`src/rtl/aes_pkg.sv`:
```
// Shared AES-128 key-schedule constants, controller state encoding and the GF(2^8) doubling
// helper used by the serial key expander.
package aes_pkg;

    localparam int unsigned NR        = 10;
    localparam int unsigned NB_KEY    = 16;
    localparam logic [7:0]  RCON_INIT = 8'h01;

    typedef enum logic [1:0] {
        StIdle,
        StLoad,
        StExpand,
        StDrain
    } state_e;

    // Multiply by x in GF(2^8) modulo x^8 + x^4 + x^3 + x + 1.
    function automatic logic [7:0] xtime(input logic [7:0] b);
        return {b[6:0], 1'b0} ^ (b[7] ? 8'h1b : 8'h00);
    endfunction

endpackage

```
`src/rtl/aes_sbox.sv`:
```
// Combinational AES forward S-box. One row of the table per line, entry 0x00 leftmost.
module aes_sbox (
    input  logic [7:0] a,
    output logic [7:0] y
);

    localparam logic [0:255][7:0] SBOX = {
        128'h637c777bf26b6fc53001672bfed7ab76,
        128'hca82c97dfa5947f0add4a2af9ca472c0,
        128'hb7fd9326363ff7cc34a5e5f171d83115,
        128'h04c723c31896059a071280e2eb27b275,
        128'h09832c1a1b6e5aa0523bd6b329e32f84,
        128'h53d100ed20fcb15b6acbbe394a4c58cf,
        128'hd0efaafb434d338545f9027f503c9fa8,
        128'h51a3408f929d38f5bcb6da2110fff3d2,
        128'hcd0c13ec5f974417c4a77e3d645d1973,
        128'h60814fdc222a908846eeb814de5e0bdb,
        128'he0323a0a4906245cc2d3ac629195e479,
        128'he7c8376d8dd54ea96c56f4ea657aae08,
        128'hba78252e1ca6b4c6e8dd741f4bbd8b8a,
        128'h703eb5664803f60e613557b986c11d9e,
        128'he1f8981169d98e949b1e87e9ce5528df,
        128'h8ca1890dbfe6426841992d0fb054bb16
    };

    assign y = SBOX[a];

endmodule

```
`src/rtl/key_expand_serial.sv`:
```
// Byte-serial AES-128 key schedule: accepts the key one byte per clock and streams all 176
// round-key bytes through a single output register using a 16-byte sliding window.
module key_expand_serial
    import aes_pkg::*;
(
    input  logic       clk,
    input  logic       rst,
    input  logic       key_valid,
    input  logic [7:0] key_byte,
    output logic       key_ready,
    output logic       rk_valid,
    output logic [7:0] rk_byte,
    input  logic       rk_ready,
    output logic [3:0] rk_round,
    output logic       rk_last,
    output logic       busy,
    output logic       done
);

    state_e     state_q, state_d;
    logic [7:0] win_q [NB_KEY];
    logic [3:0] j_q, j_d;
    logic [3:0] r_q, r_d;
    logic [7:0] rcon_q, rcon_d;
    logic       rk_valid_q, rk_valid_d;
    logic [7:0] rk_byte_q, rk_byte_d;
    logic [3:0] rk_round_q, rk_round_d;
    logic       rk_last_q, rk_last_d;
    logic       done_q, done_d;

    logic       adv;
    logic       shift_en;
    logic [7:0] shift_byte;
    logic [7:0] sbox_a, sbox_y;
    logic [7:0] new_byte;

    assign adv       = ~rk_valid_q | rk_ready;
    assign key_ready = ((state_q == StIdle) || (state_q == StLoad)) && adv;
    assign busy      = (state_q == StLoad) || (state_q == StExpand);

    // W[13] is the rotated byte of the previous word for j=0..2; W[9] wraps it for j=3.
    assign sbox_a = (j_q == 4'd3) ? win_q[9] : win_q[13];

    aes_sbox u_sbox (
        .a (sbox_a),
        .y (sbox_y)
    );

    always_comb begin
        if (j_q == 4'd0) begin
            new_byte = win_q[0] ^ sbox_y ^ rcon_q;
        end else if (j_q < 4'd4) begin
            new_byte = win_q[0] ^ sbox_y;
        end else begin
            new_byte = win_q[0] ^ win_q[12];
        end
    end

    always_comb begin
        state_d    = state_q;
        j_d        = j_q;
        r_d        = r_q;
        rcon_d     = rcon_q;
        rk_valid_d = rk_valid_q;
        rk_byte_d  = rk_byte_q;
        rk_round_d = rk_round_q;
        rk_last_d  = rk_last_q;
        done_d     = 1'b0;
        shift_en   = 1'b0;
        shift_byte = key_byte;

        unique case (state_q)
            StIdle, StLoad: begin
                if (adv) begin
                    rk_valid_d = 1'b0;
                end
                if (key_valid && key_ready) begin
                    shift_en   = 1'b1;
                    rk_valid_d = 1'b1;
                    rk_byte_d  = key_byte;
                    rk_round_d = '0;
                    rk_last_d  = 1'b0;
                    if (j_q == 4'(NB_KEY - 1)) begin
                        state_d = StExpand;
                        j_d     = '0;
                        r_d     = 4'd1;
                    end else begin
                        state_d = StLoad;
                        j_d     = j_q + 4'd1;
                    end
                end
            end
            StExpand: begin
                if (adv) begin
                    shift_en   = 1'b1;
                    shift_byte = new_byte;
                    rk_valid_d = 1'b1;
                    rk_byte_d  = new_byte;
                    rk_round_d = r_q;
                    rk_last_d  = (r_q == 4'(NR)) && (j_q == 4'(NB_KEY - 1));
                    if (j_q == 4'(NB_KEY - 1)) begin
                        j_d    = '0;
                        rcon_d = xtime(rcon_q);
                        if (r_q == 4'(NR)) begin
                            state_d = StDrain;
                        end else begin
                            r_d = r_q + 4'd1;
                        end
                    end else begin
                        j_d = j_q + 4'd1;
                    end
                end
            end
            StDrain: begin
                if (rk_ready) begin
                    rk_valid_d = 1'b0;
                    rk_last_d  = 1'b0;
                    done_d     = 1'b1;
                    state_d    = StIdle;
                    rcon_d     = RCON_INIT;
                    r_d        = '0;
                end
            end
            default: state_d = StIdle;
        endcase
    end

    always_ff @(posedge clk or negedge rst) begin
        if (!rst) begin
            state_q    <= StIdle;
            j_q        <= '0;
            r_q        <= '0;
            rcon_q     <= RCON_INIT;
            rk_valid_q <= 1'b0;
            rk_byte_q  <= '0;
            rk_round_q <= '0;
            rk_last_q  <= 1'b0;
            done_q     <= 1'b0;
        end else begin
            state_q    <= state_d;
            j_q        <= j_d;
            r_q        <= r_d;
            rcon_q     <= rcon_d;
            rk_valid_q <= rk_valid_d;
            rk_byte_q  <= rk_byte_d;
            rk_round_q <= rk_round_d;
            rk_last_q  <= rk_last_d;
            done_q     <= done_d;
        end
    end

    always_ff @(posedge clk or negedge rst) begin
        if (!rst) begin
            for (int i = 0; i < NB_KEY; i++) begin
                win_q[i] <= '0;
            end
        end else if (shift_en) begin
            for (int i = 0; i < NB_KEY - 1; i++) begin
                win_q[i] <= win_q[i+1];
            end
            win_q[NB_KEY-1] <= shift_byte;
        end
    end

    assign rk_valid = rk_valid_q;
    assign rk_byte  = rk_byte_q;
    assign rk_round = rk_round_q;
    assign rk_last  = rk_last_q;
    assign done     = done_q;

endmodule

```
`config.mk`:
```
export PLATFORM = ihp-sg13g2
export DESIGN_NAME = key_expand_serial
export DESIGN_NICKNAME = d
export VERILOG_FILES = /design/src/rtl/aes_pkg.sv /design/src/rtl/aes_sbox.sv /design/src/rtl/key_expand_serial.sv
export SDC_FILE = /design/constraint.sdc
export NUM_CORES = 1
export LEC_CHECK = 0
export BUFFER_PORTS_ARGS = -buffer_cell sg13g2_buf_1
export CAP_MARGIN = 20
export CORE_UTILIZATION = 55
export DETAILED_ROUTE_END_ITERATION = 10
export PLACE_DENSITY = 0.73
export REMOVE_ABC_BUFFERS = 1
export SLEW_MARGIN = 20
export SYNTH_ARGS = -nofsm -noshare
export SYNTH_HDL_FRONTEND = slang
export SYNTH_SLANG_ARGS = --single-unit
```
`constraint.sdc`:
```
create_clock -name clk -period 3.7 [get_ports clk]
set_input_delay 0.185 -clock clk [delete_from_list [all_inputs] [get_ports clk]]
set_output_delay 0.185 -clock clk [all_outputs]
set_load 0.02 [all_outputs]
```
`ihp-sg13g2_excerpts/config.mk`:
```
# From ihp-sg13g2/config.mk (excerpt)
# A value set with ?= is a default, which the design's own settings replace.
export DONT_USE_CELLS += \
sg13g2_lgcp_1 \
sg13g2_sighold \
sg13g2_slgcp_1 \
sg13g2_dfrbp_2
export CORE_MARGIN ?= 17.5
export PLACE_DENSITY ?= 0.65
export MIN_ROUTING_LAYER    ?= Metal2
export MAX_ROUTING_LAYER    ?= Metal5
```
`ihp-sg13g2_excerpts/tech.lef`:
```
# From ihp-sg13g2/lef/sg13g2_tech.lef (excerpt)
LAYER Metal2
  TYPE ROUTING ;
  DIRECTION VERTICAL ;
  PITCH 0.48 ;
  WIDTH 0.20 ;
END Metal2
LAYER Metal3
  TYPE ROUTING ;
  DIRECTION HORIZONTAL ;
  PITCH 0.42 ;
  WIDTH 0.20 ;
END Metal3
LAYER Metal4
  TYPE ROUTING ;
  DIRECTION VERTICAL ;
  PITCH 0.48 ;
  WIDTH 0.20 ;
END Metal4
LAYER Metal5
  TYPE ROUTING ;
  DIRECTION HORIZONTAL ;
  PITCH 0.42 ;
  WIDTH 0.20 ;
END Metal5
# From ihp-sg13g2/lef/sg13g2_stdcell.lef (excerpt)
SITE CoreSite
  CLASS CORE ;
  SIZE 0.48 BY 3.78 ;
END CoreSite
```
`ihp-sg13g2_excerpts/setRC.tcl`:
```
# From ihp-sg13g2/setRC.tcl (excerpt)
# kohm/um and pF/um, for estimates until the routed wires are extracted.
set_layer_rc -layer Metal2 -resistance 2.53519E-03 -capacitance 1.69121E-04
set_layer_rc -layer Metal3 -resistance 1.54329E-03 -capacitance 1.82832E-04
set_layer_rc -layer Metal4 -resistance 6.31424E-04 -capacitance 1.66454E-04
set_layer_rc -layer Metal5 -resistance 6.84051E-04 -capacitance 8.57431E-05
set_wire_rc -signal -resistance 2.07259E-03 -capacitance 1.73072E-04
set_wire_rc -clock -resistance 2.48603E-03 -capacitance 1.44812E-04
```
`ihp-sg13g2_excerpts/cells.lib`:
```
/* Excerpt of the cell library that the flow read, with its values unchanged. It holds, for a
   selection of cell families, the type with the most instances after synthesis of the first run.
   Some cells of the worst setup path after layout of the first run are included. Some of that
   path's arcs have their delay table, with only the index points near the path's slews and loads.
   Of an arc's conditions, only those that set its delay on the path are kept. Everything else is
   left out. */
/* ihp-sg13g2/lib/sg13g2_stdcell_typ_1p20V_25C.lib */
library (sg13g2_stdcell_typ_1p20V_25C) {
  delay_model : table_lookup;
  capacitive_load_unit (1,pf);
  leakage_power_unit : "1pW";
  time_unit : "1ns";
  voltage_unit : "1V";
  nom_temperature : 25;
  nom_voltage : 1.2;
  operating_conditions (sg13g2_stdcell_typ_1p20V_25C) {
    process : 1;
    temperature : 25;
    voltage : 1.2;
  }
  lu_table_template (TIMING_DELAY_7x7ds1) {
    variable_1 : input_net_transition;
    variable_2 : total_output_net_capacitance;
  }
  cell (sg13g2_a21oi_1) {
    area : 9.072;
    cell_leakage_power : 114.477;
    pin (Y) {
      direction : "output";
      function : "!((A1*A2)+B1)";
    }
    pin (A1) {
      direction : "input";
      capacitance : 0.00301392;
      rise_capacitance : 0.00298592;
      fall_capacitance : 0.00304192;
    }
    pin (A2) {
      direction : "input";
      capacitance : 0.00304949;
      rise_capacitance : 0.00309582;
      fall_capacitance : 0.00300316;
    }
    pin (B1) {
      direction : "input";
      capacitance : 0.00287829;
      rise_capacitance : 0.0029488;
      fall_capacitance : 0.00280779;
    }
  }
  cell (sg13g2_a221oi_1) {
    area : 14.5152;
    pin (Y) {
      direction : "output";
      function : "!((A1*A2)+(B1*B2)+C1)";
      timing () {
        related_pin : "B2";
        timing_sense : negative_unate;
        timing_type : combinational;
        when : "(A1 * !A2 * B1 * !C1)";
        cell_rise (TIMING_DELAY_7x7ds1) {
          index_1 ("0.0186, 0.0966, 0.174");
          index_2 ("0.001, 0.0234");
          values ( \
            "0.107336, 0.3069", \
            "0.136267, 0.33759", \
            "0.157489, 0.364341" \
          );
        }
      }
    }
    pin (A1) {
      direction : "input";
      capacitance : 0.00296655;
      rise_capacitance : 0.00294125;
      fall_capacitance : 0.00299185;
    }
    pin (A2) {
      direction : "input";
      capacitance : 0.00300247;
      rise_capacitance : 0.00305076;
      fall_capacitance : 0.00295419;
    }
    pin (B1) {
      direction : "input";
      capacitance : 0.00292453;
      rise_capacitance : 0.00291621;
      fall_capacitance : 0.00293285;
    }
    pin (B2) {
      direction : "input";
      capacitance : 0.00302059;
      rise_capacitance : 0.00308525;
      fall_capacitance : 0.00295594;
    }
    pin (C1) {
      direction : "input";
      capacitance : 0.0028559;
      rise_capacitance : 0.00293337;
      fall_capacitance : 0.00277843;
    }
  }
  cell (sg13g2_buf_1) {
    area : 7.2576;
    pin (X) {
      direction : "output";
      function : "A";
      timing () {
        related_pin : "A";
        timing_sense : positive_unate;
        timing_type : combinational;
        cell_rise (TIMING_DELAY_7x7ds1) {
          index_1 ("0.0186, 0.0966, 0.174, 0.3294, 0.6408");
          index_2 ("0.039, 0.0648, 0.108");
          values ( \
            "0.158891, 0.230819, 0.350969", \
            "0.192875, 0.26469, 0.385024", \
            "0.214343, 0.286279, 0.406452", \
            "0.246186, 0.317797, 0.437829", \
            "0.292117, 0.363637, 0.483223" \
          );
        }
      }
    }
    pin (A) {
      direction : "input";
      capacitance : 0.00226339;
      rise_capacitance : 0.00229273;
      fall_capacitance : 0.00223405;
    }
  }
  cell (sg13g2_dfrbpq_1) {
    area : 48.9888;
    cell_leakage_power : 510.516;
    pin (Q) {
      direction : "output";
      function : "IQ";
      timing () {
        related_pin : "CLK";
        timing_sense : non_unate;
        timing_type : rising_edge;
        cell_rise (TIMING_DELAY_7x7ds1) {
          index_1 ("0.0186, 0.0966");
          index_2 ("0.0234, 0.039, 0.0648");
          values ( \
            "0.221556, 0.264872, 0.336742", \
            "0.259702, 0.303134, 0.374646" \
          );
        }
      }
    }
    pin (CLK) {
      direction : "input";
      capacitance : 0.00276968;
      rise_capacitance : 0.00296935;
      fall_capacitance : 0.00253673;
    }
    pin (D) {
      direction : "input";
      capacitance : 0.00141962;
      rise_capacitance : 0.00140953;
      fall_capacitance : 0.00142972;
    }
    pin (RESET_B) {
      direction : "input";
      capacitance : 0.00508666;
      rise_capacitance : 0.00509659;
      fall_capacitance : 0.00507838;
    }
    ff (IQ,IQN) {
      clear : "RESET_B'";
      clocked_on : "CLK";
      next_state : "D";
    }
  }
  cell (sg13g2_mux2_1) {
    area : 18.144;
    cell_leakage_power : 246.339;
    pin (X) {
      direction : "output";
      function : "(!S*A0)+(S*A1)";
    }
    pin (A0) {
      direction : "input";
      capacitance : 0.00278055;
      rise_capacitance : 0.00282301;
      fall_capacitance : 0.00273808;
    }
    pin (A1) {
      direction : "input";
      capacitance : 0.00288461;
      rise_capacitance : 0.0029269;
      fall_capacitance : 0.00284232;
    }
    pin (S) {
      direction : "input";
      capacitance : 0.00505031;
      rise_capacitance : 0.00509659;
      fall_capacitance : 0.00500403;
    }
  }
  cell (sg13g2_nand2_1) {
    area : 7.2576;
    cell_leakage_power : 81.2456;
    pin (Y) {
      direction : "output";
      function : "!(A*B)";
    }
    pin (A) {
      direction : "input";
      capacitance : 0.00288593;
      rise_capacitance : 0.00292764;
      fall_capacitance : 0.00284422;
    }
    pin (B) {
      direction : "input";
      capacitance : 0.00297812;
      rise_capacitance : 0.00309603;
      fall_capacitance : 0.0028602;
    }
  }
  cell (sg13g2_nor2_1) {
    area : 7.2576;
    pin (Y) {
      direction : "output";
      function : "!(A+B)";
      timing () {
        related_pin : "B";
        timing_sense : negative_unate;
        timing_type : combinational;
        cell_rise (TIMING_DELAY_7x7ds1) {
          index_1 ("0.0186, 0.0966");
          index_2 ("0.039, 0.0648, 0.108");
          values ( \
            "0.257977, 0.406183, 0.654438", \
            "0.293381, 0.442158, 0.690831" \
          );
        }
      }
    }
    pin (A) {
      direction : "input";
      capacitance : 0.00304068;
      rise_capacitance : 0.00301218;
      fall_capacitance : 0.00306918;
    }
    pin (B) {
      direction : "input";
      capacitance : 0.00291906;
      rise_capacitance : 0.00299277;
      fall_capacitance : 0.00284534;
    }
  }
  cell (sg13g2_o21ai_1) {
    area : 9.072;
    cell_leakage_power : 126.64;
    pin (Y) {
      direction : "output";
      function : "!((A1+A2)*B1)";
    }
    pin (A1) {
      direction : "input";
      capacitance : 0.00337155;
      rise_capacitance : 0.00346418;
      fall_capacitance : 0.00327892;
    }
    pin (A2) {
      direction : "input";
      capacitance : 0.0033406;
      rise_capacitance : 0.00352754;
      fall_capacitance : 0.00315366;
    }
    pin (B1) {
      direction : "input";
      capacitance : 0.00320963;
      rise_capacitance : 0.00329962;
      fall_capacitance : 0.00311964;
    }
  }
}
```
* Cells and area after synthesis of the first run, for the excerpt's cell types
Cells by type:
- o21ai_1 | number 178, area of all instances 1614.8 µm²
- nand2_1 | number 177, area of all instances 1284.6 µm²
- dfrbpq_1 | number 161, area of all instances 7887.2 µm²
- a21oi_1 | number 141, area of all instances 1279.2 µm²
- mux2_1 | number 131, area of all instances 2376.9 µm²
- buf_1 | number 105, area of all instances 762.0 µm²
- nor2_1 | number 96, area of all instances 696.7 µm²
- a221oi_1 | number 84, area of all instances 1219.3 µm²
- other types (29) | number 716, area of all instances 8039.6 µm²
- all cells | number 1789, area of all instances 25160.3 µm²

* Worst setup path after layout of the first run, arc by arc
With extracted wires. A load is pins plus wire; the timer also models wire resistance, so a delay can differ from the table's value at that load.
Launch: path type register to register, launch clock arrival 0.3668 ns
Arcs:
- dfrbpq_1 | arc CLK to Q, edge in and out rise to rise, wire delay to the input 0.0000 ns, input transition 0.0260 ns, fanout 7, load capacitance 0.0341 pF, arc delay 0.2546 ns, output arrival 0.6214 ns
- and2_1 | arc B to X, edge in and out rise to rise, wire delay to the input 0.0005 ns, input transition 0.1436 ns, fanout 3, load capacitance 0.0155 pF, arc delay 0.1600 ns, output arrival 0.7819 ns
- buf_1 | arc A to X, edge in and out rise to rise, wire delay to the input 0.0001 ns, input transition 0.0751 ns, fanout 8, load capacitance 0.0399 pF, arc delay 0.1856 ns, output arrival 0.9676 ns
- buf_1 | arc A to X, edge in and out rise to rise, wire delay to the input 0.0008 ns, input transition 0.1677 ns, fanout 8, load capacitance 0.0398 pF, arc delay 0.2143 ns, output arrival 1.1827 ns
- buf_1 | arc A to X, edge in and out rise to rise, wire delay to the input 0.0007 ns, input transition 0.1676 ns, fanout 7, load capacitance 0.0519 pF, arc delay 0.2470 ns, output arrival 1.4304 ns
- a21oi_2 | arc A2 to Y, edge in and out rise to fall, wire delay to the input 0.0027 ns, input transition 0.2162 ns, fanout 4, load capacitance 0.0174 pF, arc delay 0.1394 ns, output arrival 1.5724 ns
- nor2_1 | arc B to Y, edge in and out fall to rise, wire delay to the input 0.0002 ns, input transition 0.0878 ns, fanout 8, load capacitance 0.0697 pF, arc delay 0.4657 ns, output arrival 2.0382 ns
- buf_1 | arc A to X, edge in and out rise to rise, wire delay to the input 0.0012 ns, input transition 0.5764 ns, fanout 8, load capacitance 0.0474 pF, arc delay 0.3052 ns, output arrival 2.3446 ns
- nand2_1 | arc B to Y, edge in and out rise to fall, wire delay to the input 0.0007 ns, input transition 0.1999 ns, fanout 2, load capacitance 0.0099 pF, arc delay 0.1277 ns, output arrival 2.4731 ns
- a221oi_1 | arc B2 to Y, edge in and out fall to rise, wire delay to the input 0.0001 ns, input transition 0.0917 ns, fanout 1, load capacitance 0.0067 pF, arc delay 0.1858 ns, output arrival 2.6590 ns
- nor3_1 | arc B to Y, edge in and out rise to fall, wire delay to the input 0.0001 ns, input transition 0.1512 ns, fanout 1, load capacitance 0.0122 pF, arc delay 0.1074 ns, output arrival 2.7665 ns
- nor4_1 | arc C to Y, edge in and out fall to rise, wire delay to the input 0.0002 ns, input transition 0.0717 ns, fanout 2, load capacitance 0.0155 pF, arc delay 0.2876 ns, output arrival 3.0543 ns
- or3_1 | arc A to X, edge in and out rise to rise, wire delay to the input 0.0003 ns, input transition 0.3114 ns, fanout 2, load capacitance 0.0077 pF, arc delay 0.1905 ns, output arrival 3.2451 ns
- nand3_1 | arc B to Y, edge in and out rise to fall, wire delay to the input 0.0001 ns, input transition 0.0487 ns, fanout 1, load capacitance 0.0028 pF, arc delay 0.0741 ns, output arrival 3.3193 ns
End of the path: arrival 3.3193 ns, data required time 3.9334 ns, path slack 0.6141 ns

==> summary.md, run 1 <==
| Metric | Value |
|---|---|
| Int Pwr | 7.01 mW |
| Initial DRC Count | 2041 |
| Violated checks | fanout limit |
| Die area | 61900 sq um |
| Reg2Reg Depth | 13 |
| Max_slew headroom | 76.1% |
| Hold EP | done |
| H-Tree Depth | 5 |
| CORE AREA | 45200 sq um |
| Wire per inst | 40.2 um |
| Synth Cell Area | 25200 sq um |
| Share of cells above drive strength 1 | 4.14% |
| Setup slack, reg-to-reg | 610 ps |
| IO Count | 29 |
| Largest net degree at the start of global routing | 17 |
| Root Buffer | buf_8 |
| Setup violators final | 0 |
| CTS tree | done |
| Routability Congestion | 0.757 |
| GRT Total Usage | 15.6% |
| Min-Delay Path Depth | 3 |
| P_leak | 1360 nW |
| CP Class | reg -> reg |
| N_diodes | 0 |
| Final Hold Viols | 0 |
| Status | complete, but fails checks |
| Detailed Route WL | 74900 um |
| Measured slew at the worst slew-check pin | 599 ps |
| Final worst path period share | 83.4% |
| Initial Utilization | 55.7% |
| Number of global-route vias before repair | 14600 |
| Crit path capture type | flip-flop |
| RR Endpoint | win_q[5] |
| CTS Buffer Depth | 3 |
| Cells after Synth | 1789 |
| Hold path startpoint | rk_ready |
| Row cnt | 56 |
| Hold-fix buffers at CTS | 0 |
| RR Startpoint | j_q[0] |
| Simple logic cell fraction of the synthesized area | 23.7% |
| Slew Viols, Final | 0 |
| IO Port Bufs | 28 |
| Layout area overhead | 2.47% |
| Fill count | 2431 |
| Flops & latches, synth | 161 |
| Largest family of logic cells by synthesized area | simple AND/OR/NAND/NOR gates |
| Max Fanout on Critical Path | 8 |
| Switching power | 5.52 mW |
| PostCTS Resize Cnt | 0 |
| Fmax | 0.324 GHz |
| Final min period | 3090 ps |
| Die Wd | 249 um |
| Comb pwr share | 55.0% |
| RSZ-0062 raised after global routing | no |
| DR vias | 15800 |
| Yosys cell types | 37 |
| Seq/Total Area, Yosys | 31.3% |
| # DRC | 0 |
| Postcts setup bufs | 0 |
| Max-Cap Viols | 0 |
| Mux contribution to synthesized area | 10.1% |
| Number of buffers created by CTS | 49 |
| CP required | 3930 ps |
| Final ANT Viol Nets | 0 |
| Vias per cell | 8.49 |
| Sequential share of power | 30.1% |
| Maximum vdd drop | 14.2 mV |
| Worst-Skew Late Latency | 370 ps |
| Sw frac | 44.0% |
| Reg clk slew, reported paths | 30 ps |
| GR Overflow Total | 0 |
| XOR/XNOR share of the synthesized area | 1.67% |
| Core Util, Final | 57.0% |
| Clock power share | 14.9% |
| DP HPWL | 58100 um |
| Layout Skew | 8.73 ps |
| Synth warn | 1 |
| Syn_area_per_cell | 14.1 sq um |
| Complex-gate fraction of the synthesized area | 20.8% |
| First-pass GRT wire length | 110000 um |
| Critical Path Start Type | flip-flop |
| Arrival time worst endpoint | 3320 ps |
| Initial antenna violation count | 0 |
| Hold WC Path Type | in -> reg |
| Drt first pass iters | 7 |
| Final Instance Area | 25800 sq um |
| Max-fanout violation count | 1 |
| CTS sink count | 161 |
| Die height | 249 um |
| Tap Cells | 0 |
| Fin nets | 1875 |
| DP Area | 24300 sq um |
| Power density cells | 486 nW/um^2 |
==> cell type report <==
class | instances | area (sq um) | share of cell area, %
clock inverter | 1 | 5.44 | 0.0211
inverter | 31 | 171 | 0.661
multi-input combinational | 1337 | 14100 | 54.9
timing repair buffer | 283 | 2070 | 8.04
sequential | 161 | 7890 | 30.6
clock buffer | 49 | 1500 | 5.83
==> state kept, by name, summed over array words and instances (netlist names) <==
signal and cells:
r_q 4, done 1, rk_round 4, state_q 2
rcon_q 8, rk_byte 8, rk_last 1, rk_valid 1
j_q 4, win_q 128
==> per-layer routing <==
metal	track usage [%]	up-vias	wire length, um
Metal3	23.9	1739	30800
Metal1	-	6645	-
Metal2	33.9	7055	26800
Metal4	4.66	361	13600
Metal5	1.21	-	3660
==> worst max-delay path, stage by stage (launching register included) <==
cell      delay, ps
dfrbpq_1        250
and2_1          160
buf_1           190
buf_1           210
buf_1           250
a21oi_2         140
nor2_1          470
buf_1           310
nand2_1         130
a221oi_1        190
nor3_1          110
nor4_1          290
or3_1           190
nand3_1          70
==> through the flow <==
stage / power, mW / setup WS, ps / hold slack [ps] / cells / TNS [ps]
after floorplan: 8.05 / -1440 / 262 / 1529 / -79160
after global placement: 10.2 / 814 / 272 / 1812 / 0
after detailed placement: 10.2 / 850 / 274 / 1812 / 0
after CTS: 12.1 / 831 / 31.5 / 1862 / 0
after global routing: 12.9 / 540 / 31.4 / 1862 / 0
final: 12.5 / 614 / 54.6 / 1862 / 0
==> cells in the final DEF (no fill, tap or decap), drive strengths merged, types with 48 or more instances in the layout <==
master  netlist  routed
nand3        94      94
a221oi       84      84
a22oi        48      48
nor2         99      99
o21ai       178     178
buf         260     332
mux2        133     133
nand2       182     182
nor3         72      72
dfrbpq      161     161
a21oi       144     144
==> how the worst max path moves through the flow <==
stage,startpoint,end,cells after the start
after floorplan,j_q[2],win_q[1],9
after global placement,win_q[17],win_q[1],11
after detailed placement,j_q[0],win_q[5],13
after CTS,j_q[0],win_q[5],13
after global routing,j_q[0],win_q[5],13
final,j_q[0],win_q[5],13
==> power groups by stage <==
stage               combinational (mW)  clock [mW]  sequential, mW
floorplan                         4.21           0            3.84
global placement                  6.42           0            3.77
detailed placement                6.42           0            3.78
CTS                               6.46        1.87            3.77
global route                      7.10        1.95            3.84
finish                            6.89        1.86            3.77
==> cells in the mapped netlist (all sizes together) <==
cell type / instances / area share (%)
dfrbpq: 161 / 31
a22oi: 48 / 2.1
a21o: 44 / 2.2
or4: 11 / 0.63
nand3: 94 / 3.4
a221oi: 84 / 4.8
and3: 8 / 0.40
nor2b: 31 / 1.1
xor2: 8 / 0.46
nand2: 182 / 5.3
mux4: 3 / 0.45
nand3b: 11 / 0.56
or2: 19 / 0.69
nand2b: 44 / 1.6
o21ai: 178 / 6.4
nor3: 72 / 2.7
and4: 2 / 0.12
buf: 260 / 12
a21oi: 144 / 5.3
mux2: 133 / 9.6
nand4: 29 / 1.3
inv: 31 / 0.68
and2: 26 / 0.94
nor4: 34 / 1.5
or3: 12 / 0.61
nor2: 99 / 2.9
xnor2: 21 / 1.2
==> cells by family after synthesis <==
kind of cell / count (synthesis)
xor gates and xnor gates: 29
DFF: 161
buffers and inverters: 291
muxes: 136
and+or+nand+nor: 674
AOI/OAI and AO/OA: 498
Note: power is estimated with default switching activity, not from simulation.
==> run 2, diff against run 1 <==
--- a/config.mk
+++ b/config.mk
@@ -9,7 +9,7 @@
 export CAP_MARGIN = 20
 export CORE_UTILIZATION = 55
 export DETAILED_ROUTE_END_ITERATION = 10
-export PLACE_DENSITY = 0.73
+export PLACE_DENSITY = 0.76
 export REMOVE_ABC_BUFFERS = 1
 export SLEW_MARGIN = 20
 export SYNTH_ARGS = -nofsm -noshare
==> constraint.sdc (replaced) <==
create_clock -name clk -period 2.8 [get_ports clk]
set_input_delay 0.14 -clock clk [delete_from_list [all_inputs] [get_ports clk]]
set_output_delay 0.14 -clock clk [all_outputs]
set_load 0.02 [all_outputs]
==> run 2 against run 1 <==
  * The run ends with fanout limit, setup timing unresolved
  * Clock power grew 32%
  * Critical path depth shrank 2
  * Die area is the same
  * Sequential share of layout area shrank 0.63 points
  * Sequential power grew 33%
  * Via count grew 3.6%
  * Sequential cell count is the same
  * Clock skew shrank 2.8 ps
  * Register-to-register slack lost 680 ps
  * Highest routed layer unchanged
==> summary.md, run 2 (synthesized netlist as in run 1, its figures left out) <==
| Metric | Value |
|---|---|
| Status | complete, but fails checks (unchanged) |
| Violated checks | fanout limit, setup timing (was fanout limit) |
| Maximum vdd drop | 18.3 mV (was 14.2 mV) |
| Final ANT Viol Nets | 0 (unchanged) |
| GRT Total Usage | 16.6% (was 15.6%) |
| Drt first pass iters | 8 (was 7) |
| # DRC | 0 (unchanged) |
| PnR worst setup slack | -70.7 ps (was 614 ps) |
| Routability Congestion | 0.755 (was 0.757) |
| Cell Chain, Critical Path | and2_1, buf_1, a21oi_2, nor2_1, buf_1, o21ai_1, o21ai_1, nand3_1, a22oi_1, mux2_2, nand3_1 (was and2_1, buf_1, buf_1, buf_1, a21oi_2, nor2_1, buf_1, nand2_1, a221oi_1, nor3_1, nor4_1, or3_1, nand3_1) |
| CP required | 3040 ps (was 3930 ps) |
| Max_slew headroom | 77.0% (was 76.1%) |
| Row cnt | 56 (unchanged) |
| Final min period | 2870 ps (was 3090 ps) |
| Detailed Route WL | 79600 um (was 74900 um) |
| Crit path capture type | flip-flop (unchanged) |
| Die Wd | 249 um (unchanged) |
| Dpl cells | 1872 (was 1812) |
| Top Family by Delay on Critical Path | simple AND/OR/NAND/NOR gates (unchanged) |
| Arrival time worst endpoint | 3110 ps (was 3320 ps) |
| Crit-path max cell delay | 410 ps (was 470 ps) |
| Non-Filler Instances | 1922 (was 1862) |
| Reg clk slew, reported paths | 30 ps (about the same) |
| Die height | 249 um (unchanged) |
| Most common cell after layout, fill and taps aside | buf_1 (unchanged) |
| Hold slack | 55.4 ps (was 54.6 ps) |
| H-Tree Depth | 5 (unchanged) |
| RSZ-0062 raised after global routing | no (unchanged) |
| Tap Cells | 0 (unchanged) |
| Layout area overhead | 4.61% (was 2.47%) |
| Vias per cell | 8.51 (was 8.49) |
| Worst-Skew Late Latency | 370 ps (about the same) |
| CTS Buffer Depth | 3 (unchanged) |
| Metal3 Use GR | 25.0% (was 23.9%) |
| Max Fanout on Critical Path | 8 (unchanged) |
| Max-Cap Viols | 0 (unchanged) |
| DR vias | 16400 (was 15800) |
| Setup slack, reg-to-reg | -70 ps (was 610 ps) |
| CORE AREA | 45200 sq um (unchanged) |
| Max reg flops | 128 (unchanged) |
| IO Count | 29 (unchanged) |
| Metal4 Use GR | 5.89% (was 4.66%) |
| Number of global-route vias before repair | 15400 (was 14600) |
| Critical Path Start Type | flip-flop (unchanged) |
| Hold-fix buffers at CTS | 0 (unchanged) |
| Die area | 61900 sq um (unchanged) |
| Setup violators final | 2 (was 0) |
| Fmax | 0.348 GHz (was 0.324 GHz) |
| Largest register by flop count | win_q (unchanged) |
| GR Overflow Total | 0 (unchanged) |
| Initial DRC Count | 2299 (was 2041) |
| P_leak | 1330 nW (was 1360 nW) |
| Layout Skew | 5.97 ps (was 8.73 ps) |
| Root Buffer | buf_8 (unchanged) |
| CP max-delay cell | nor2_1 (unchanged) |
| Final Hold Viols | 0 (unchanged) |
| CP bufs+invs | 2 (was 4) |
| IO Port Bufs | 28 (unchanged) |
| Share of cells above drive strength 1 | 5.41% (was 4.14%) |
| Total power | 17.0 mW (was 12.5 mW) |
| CP Class | reg -> reg (unchanged) |
| Largest net degree at the start of global routing | 17 (unchanged) |
| GR peak layer | Metal2 (unchanged) |
| PostCTS Resize Cnt | 0 (unchanged) |
| Initial antenna violation count | 0 (unchanged) |
| Hold WC Path Type | in -> reg (unchanged) |
| Power density cells | 645 nW/um^2 (was 486 nW/um^2) |
| Core Util, Final | 58.2% (was 57.0%) |
| Most frequent cells in the layout | buf_1 (306), o21ai_1 (178), nand2_1 (176) (was buf_1 (272), o21ai_1 (178), nand2_1 (177)) |
| DP HPWL | 61500 um (was 58100 um) |
| Number of buffers created by CTS | 49 (unchanged) |
| CTS tree | done (unchanged) |
| N_diodes | 0 (unchanged) |
| Measured slew at the worst slew-check pin | 575 ps (was 599 ps) |
| GRT Metal2 Usage | 35.4% (was 33.9%) |
| Final worst path period share | 103% (was 83.4%) |
| Initial Utilization | 55.7% (unchanged) |
| Slew Viols, Final | 0 (unchanged) |
| Wire per inst | 41.4 um (was 40.2 um) |
| CTS sink count | 161 (unchanged) |
| Max-fanout violation count | 1 (unchanged) |
| Fin nets | 1935 (was 1875) |
| First-pass GRT wire length | 116000 um (was 110000 um) |
| Postcts setup bufs | 0 (unchanged) |
[run 2: power by group]
group,switching [mW],total [mW],internal (mW)
Combinational,6.25,9.52,3.27
Sequential,0.540,5.01,4.47
Clock,0.757,2.45,1.69
Total,7.55,17.0,9.43
[run 2: worst paths after layout]
check                          start          to  cells after the start
setup / recovery              j_q[0]    win_q[4]                     11
hold / removal              rk_ready        done                      3
setup reg to reg              j_q[0]    win_q[4]                     11
hold reg to reg            win_q[15]   win_q[23]                      2
max in group asynchronous        rst   win_q[50]                      5
min in group asynchronous        rst  win_q[102]                      2
[run 2: through the flow]
| step | TNS, ps | area (sq um) | setup WS [ps] |
|---|---|---|---|
| after floorplan | -174560 | 22200 | -2340 |
| after global placement | 0 | 24800 | 219 |
| after detailed placement | 0 | 24800 | 199 |
| after CTS | 0 | 26300 | 195 |
| after global routing | 0 | 26300 | 36.6 |
| final | -133 | 26300 | -70.7 |
[run 2: final cells by class]
| class | instances | area, sq um |
|---|---|---|
| fillers | 2434 | 18900 |
| flip-flops and latches | 161 | 7890 |
| clock inverters | 1 | 5.44 |
| inverters | 31 | 171 |
| clock buffers | 49 | 1500 |
| multi-input cells | 1337 | 14100 |
| repair buffers | 343 | 2610 |
[run 2: tightest hold or removal path, cell delays in order]
cell and delay, ps:
buf_1 70, inv_1 70, nor2_1 90
[run 2: routing by layer]
layer / up-vias / wire length [um]
Metal5: - / 3980
Metal4: 426 / 15700
Metal3: 1944 / 32100
Metal2: 7217 / 27800
Metal1: 6775 / -
==> run 3, diff against run 2 <==
--- a/config.mk
+++ b/config.mk
@@ -7,6 +7,7 @@
 export LEC_CHECK = 0
 export BUFFER_PORTS_ARGS = -buffer_cell sg13g2_buf_1
 export CAP_MARGIN = 20
+export CORE_ASPECT_RATIO = 1.2
 export CORE_UTILIZATION = 55
 export DETAILED_ROUTE_END_ITERATION = 10
 export PLACE_DENSITY = 0.76
==> run 3 against run 2 <==
  * The run ends with fanout limit unresolved
  * Largest power group unchanged
  * First-iteration DRC count is 11% higher
  * Largest cell class unchanged
  * Sequential share of layout area is 0.10 points higher
  * Setup slack better by 230 ps
  * Hold slack worse by 23 ps
==> summary.md, run 3 (synthesized netlist as in run 1, its figures left out) <==
| Metric | Value |
|---|---|
| Root Buffer | buf_8 (unchanged) |
| IO Count | 29 (unchanged) |
| GR Overflow Total | 0 (unchanged) |
| Hold-fix buffers at CTS | 0 (unchanged) |
| Layout Skew | 7.72 ps (was 5.97 ps) |
| Final Hold Viols | 0 (unchanged) |
| Hold slack | 32.3 ps (was 55.4 ps) |
| Final TNS setup | 0 ps (was -133 ps) |
| Metal3 wire len | 29400 um (was 32100 um) |
| DR vias | 16300 (was 16400) |
| Reg2Reg Depth | 12 (was 11) |
| Metal4 wire len | 17900 um (was 15700 um) |
| First-pass GRT wire length | 113000 um (was 116000 um) |
| Initial Utilization | 56.0% (was 55.7%) |
| Final ANT Viol Nets | 0 (unchanged) |
| Detailed Route WL | 78600 um (was 79600 um) |
| Largest register by flop count | win_q (unchanged) |
| Critical Path Start Type | flip-flop (unchanged) |
| Fill count | 2402 (was 2434) |
| Hold WC Path Type | in -> reg (unchanged) |
| Slew Viols, Final | 0 (unchanged) |
| Postcts setup bufs | 0 (unchanged) |
| Routability Congestion | 0.791 (was 0.755) |
| Wire per inst | 41.1 um (was 41.4 um) |
| Layout area overhead | 4.26% (was 4.61%) |
| Worst-Skew Late Latency | 370 ps (about the same) |
| Vias per cell | 8.50 (was 8.51) |
| Initial antenna violation count | 0 (unchanged) |
| CP Class | reg -> reg (unchanged) |
| Row cnt | 61 (was 56) |
| Top Family by Delay on Critical Path | compound AO/OA/AOI/OAI gates (was simple AND/OR/NAND/NOR gates) |
| DRT Metal2 WL | 28500 um (was 27800 um) |
| Power density cells | 643 nW/um^2 (was 645 nW/um^2) |
| Min-Delay Path Depth | 3 (unchanged) |
| Fmax | 0.379 GHz (was 0.348 GHz) |
| DP HPWL | 61700 um (was 61500 um) |
| Place WS | 276 ps (was 199 ps) |
| Final worst path period share | 94.3% (was 103%) |
| Max-Cap Viols | 0 (unchanged) |
| Violated checks | fanout limit (was fanout limit, setup timing) |
| Cell Chain, Critical Path | nor2_1, buf_2, buf_1, buf_1, nand4_1, o21ai_1, o21ai_1, a221oi_1, nand3b_1, a22oi_1, mux2_1, nor3_1 (was and2_1, buf_1, a21oi_2, nor2_1, buf_1, o21ai_1, o21ai_1, nand3_1, a22oi_1, mux2_2, nand3_1) |
| Initial DRC Count | 2547 (was 2299) |
| Most frequent cells in the layout | buf_1 (298), o21ai_1 (178), nand2_1 (177) (was buf_1 (306), o21ai_1 (178), nand2_1 (176)) |
| IO Port Bufs | 28 (unchanged) |
| Number of buffers created by CTS | 49 (unchanged) |
| Most common cell after layout, fill and taps aside | buf_1 (unchanged) |
| Fin nets | 1926 (was 1935) |
| Max reg flops | 128 (unchanged) |
| Max_slew headroom | 77.3% (was 77.0%) |
| Crit path capture type | flip-flop (unchanged) |
| Max-fanout violation count | 1 (unchanged) |
| PostCTS Resize Cnt | 0 (unchanged) |
| CP bufs+invs | 3 (was 2) |
| GRT Total Usage | 16.2% (was 16.6%) |
| Crit path depth | 12 (was 11) |
| CTS sink count | 161 (unchanged) |
| CORE AREA | 44900 sq um (was 45200 sq um) |
| Die area | 62000 sq um (was 61900 sq um) |
| Die Wd | 230 um (was 249 um) |
| Maximum vdd drop | 21.2 mV (was 18.3 mV) |
| Share of cells above drive strength 1 | 5.33% (was 5.41%) |
| CP required | 3030 ps (was 3040 ps) |
| Top Layer Used | Metal5 (unchanged) |
| Largest net degree at the start of global routing | 17 (unchanged) |
| CTS Buffer Depth | 3 (unchanged) |
| PnR worst setup slack | 159 ps (was -70.7 ps) |
| # DRC | 0 (unchanged) |
| Crit-path max cell delay | 260 ps (was 410 ps) |
| Status | complete, but fails checks (unchanged) |
| Reg clk slew, reported paths | 30 ps (about the same) |
| Die height | 269 um (was 249 um) |
| Max Fanout on Critical Path | 8 (unchanged) |
| RSZ-0062 raised after global routing | no (unchanged) |
| P_leak | 1320 nW (was 1330 nW) |
| Measured slew at the worst slew-check pin | 570 ps (was 575 ps) |
| Final min period | 2640 ps (was 2870 ps) |
| Drt first pass iters | 5 (was 8) |
| N_diodes | 0 (unchanged) |
| Tap Cells | 0 (unchanged) |
| CTS tree | done (unchanged) |
| CP max-delay cell | buf_1 (was nor2_1) |
| H-Tree Depth | 5 (unchanged) |
| Number of global-route vias before repair | 14900 (was 15400) |
| Setup violators final | 0 (was 2) |
| Arrival time worst endpoint | 2870 ps (was 3110 ps) |
run 3: cell types whose count changed in the layout (fill, tap and decap cells not counted), sizes merged:
cell  change
buf       -9
run 3: power by group:
group | internal [mW] | switching (mW)
logic | 3.24 | 6.13
registers | 4.47 | 0.575
clock network | 1.69 | 0.746
total | 9.41 | 7.45
run 3: routing by layer:
metal	vias to the layer above	global-route usage, %
Metal2	7176	36.2
Metal3	1942	22.5
Metal1	6760	-
Metal4	388	7.12
Metal5	-	0.837
run 3: worst paths after layout:
| path | start | slack (ps) | end |
|---|---|---|---|
| max in group asynchronous | rst | 1900 | win_q[31] |
| max reg2reg | j_q[2] | 160 | rk_byte[2] |
| min | rk_ready | 30 | done |
| max | j_q[2] | 160 | rk_byte[2] |
| min reg2reg | win_q[60] | 280 | win_q[60] |
| min in group asynchronous | rst | 300 | win_q[33] |
run 3: per-stage QoR:
stage          total power, mW  utilization [%]  std cells  area, sq um
6_report                  16.9             58.4       1913        26200
5_1_grt                   17.3             58.4       1913        26200
4_1_cts                   16.3             58.4       1913        26200
3_5_place_dp              13.8             55.0       1863        24700
3_3_place_gp              13.7             55.0       1863        24700
2_1_floorplan             10.6                -       1529        22200
run 3: tightest hold or removal path, stage by stage:
cell and delay, ps:
buf_1 60, inv_1 60, nor2_1 90
run 3: layout make-up:
class	instances	area [sq um]	share of cell area (%)
Inverter	31	171	0.650
Clock buffer	49	1500	5.73
Clock inverter	1	5.44	0.0207
Timing Repair Buffer	334	2520	9.62
Multi-Input combinational cell	1337	14100	53.9
Sequential cell	161	7890	30.1
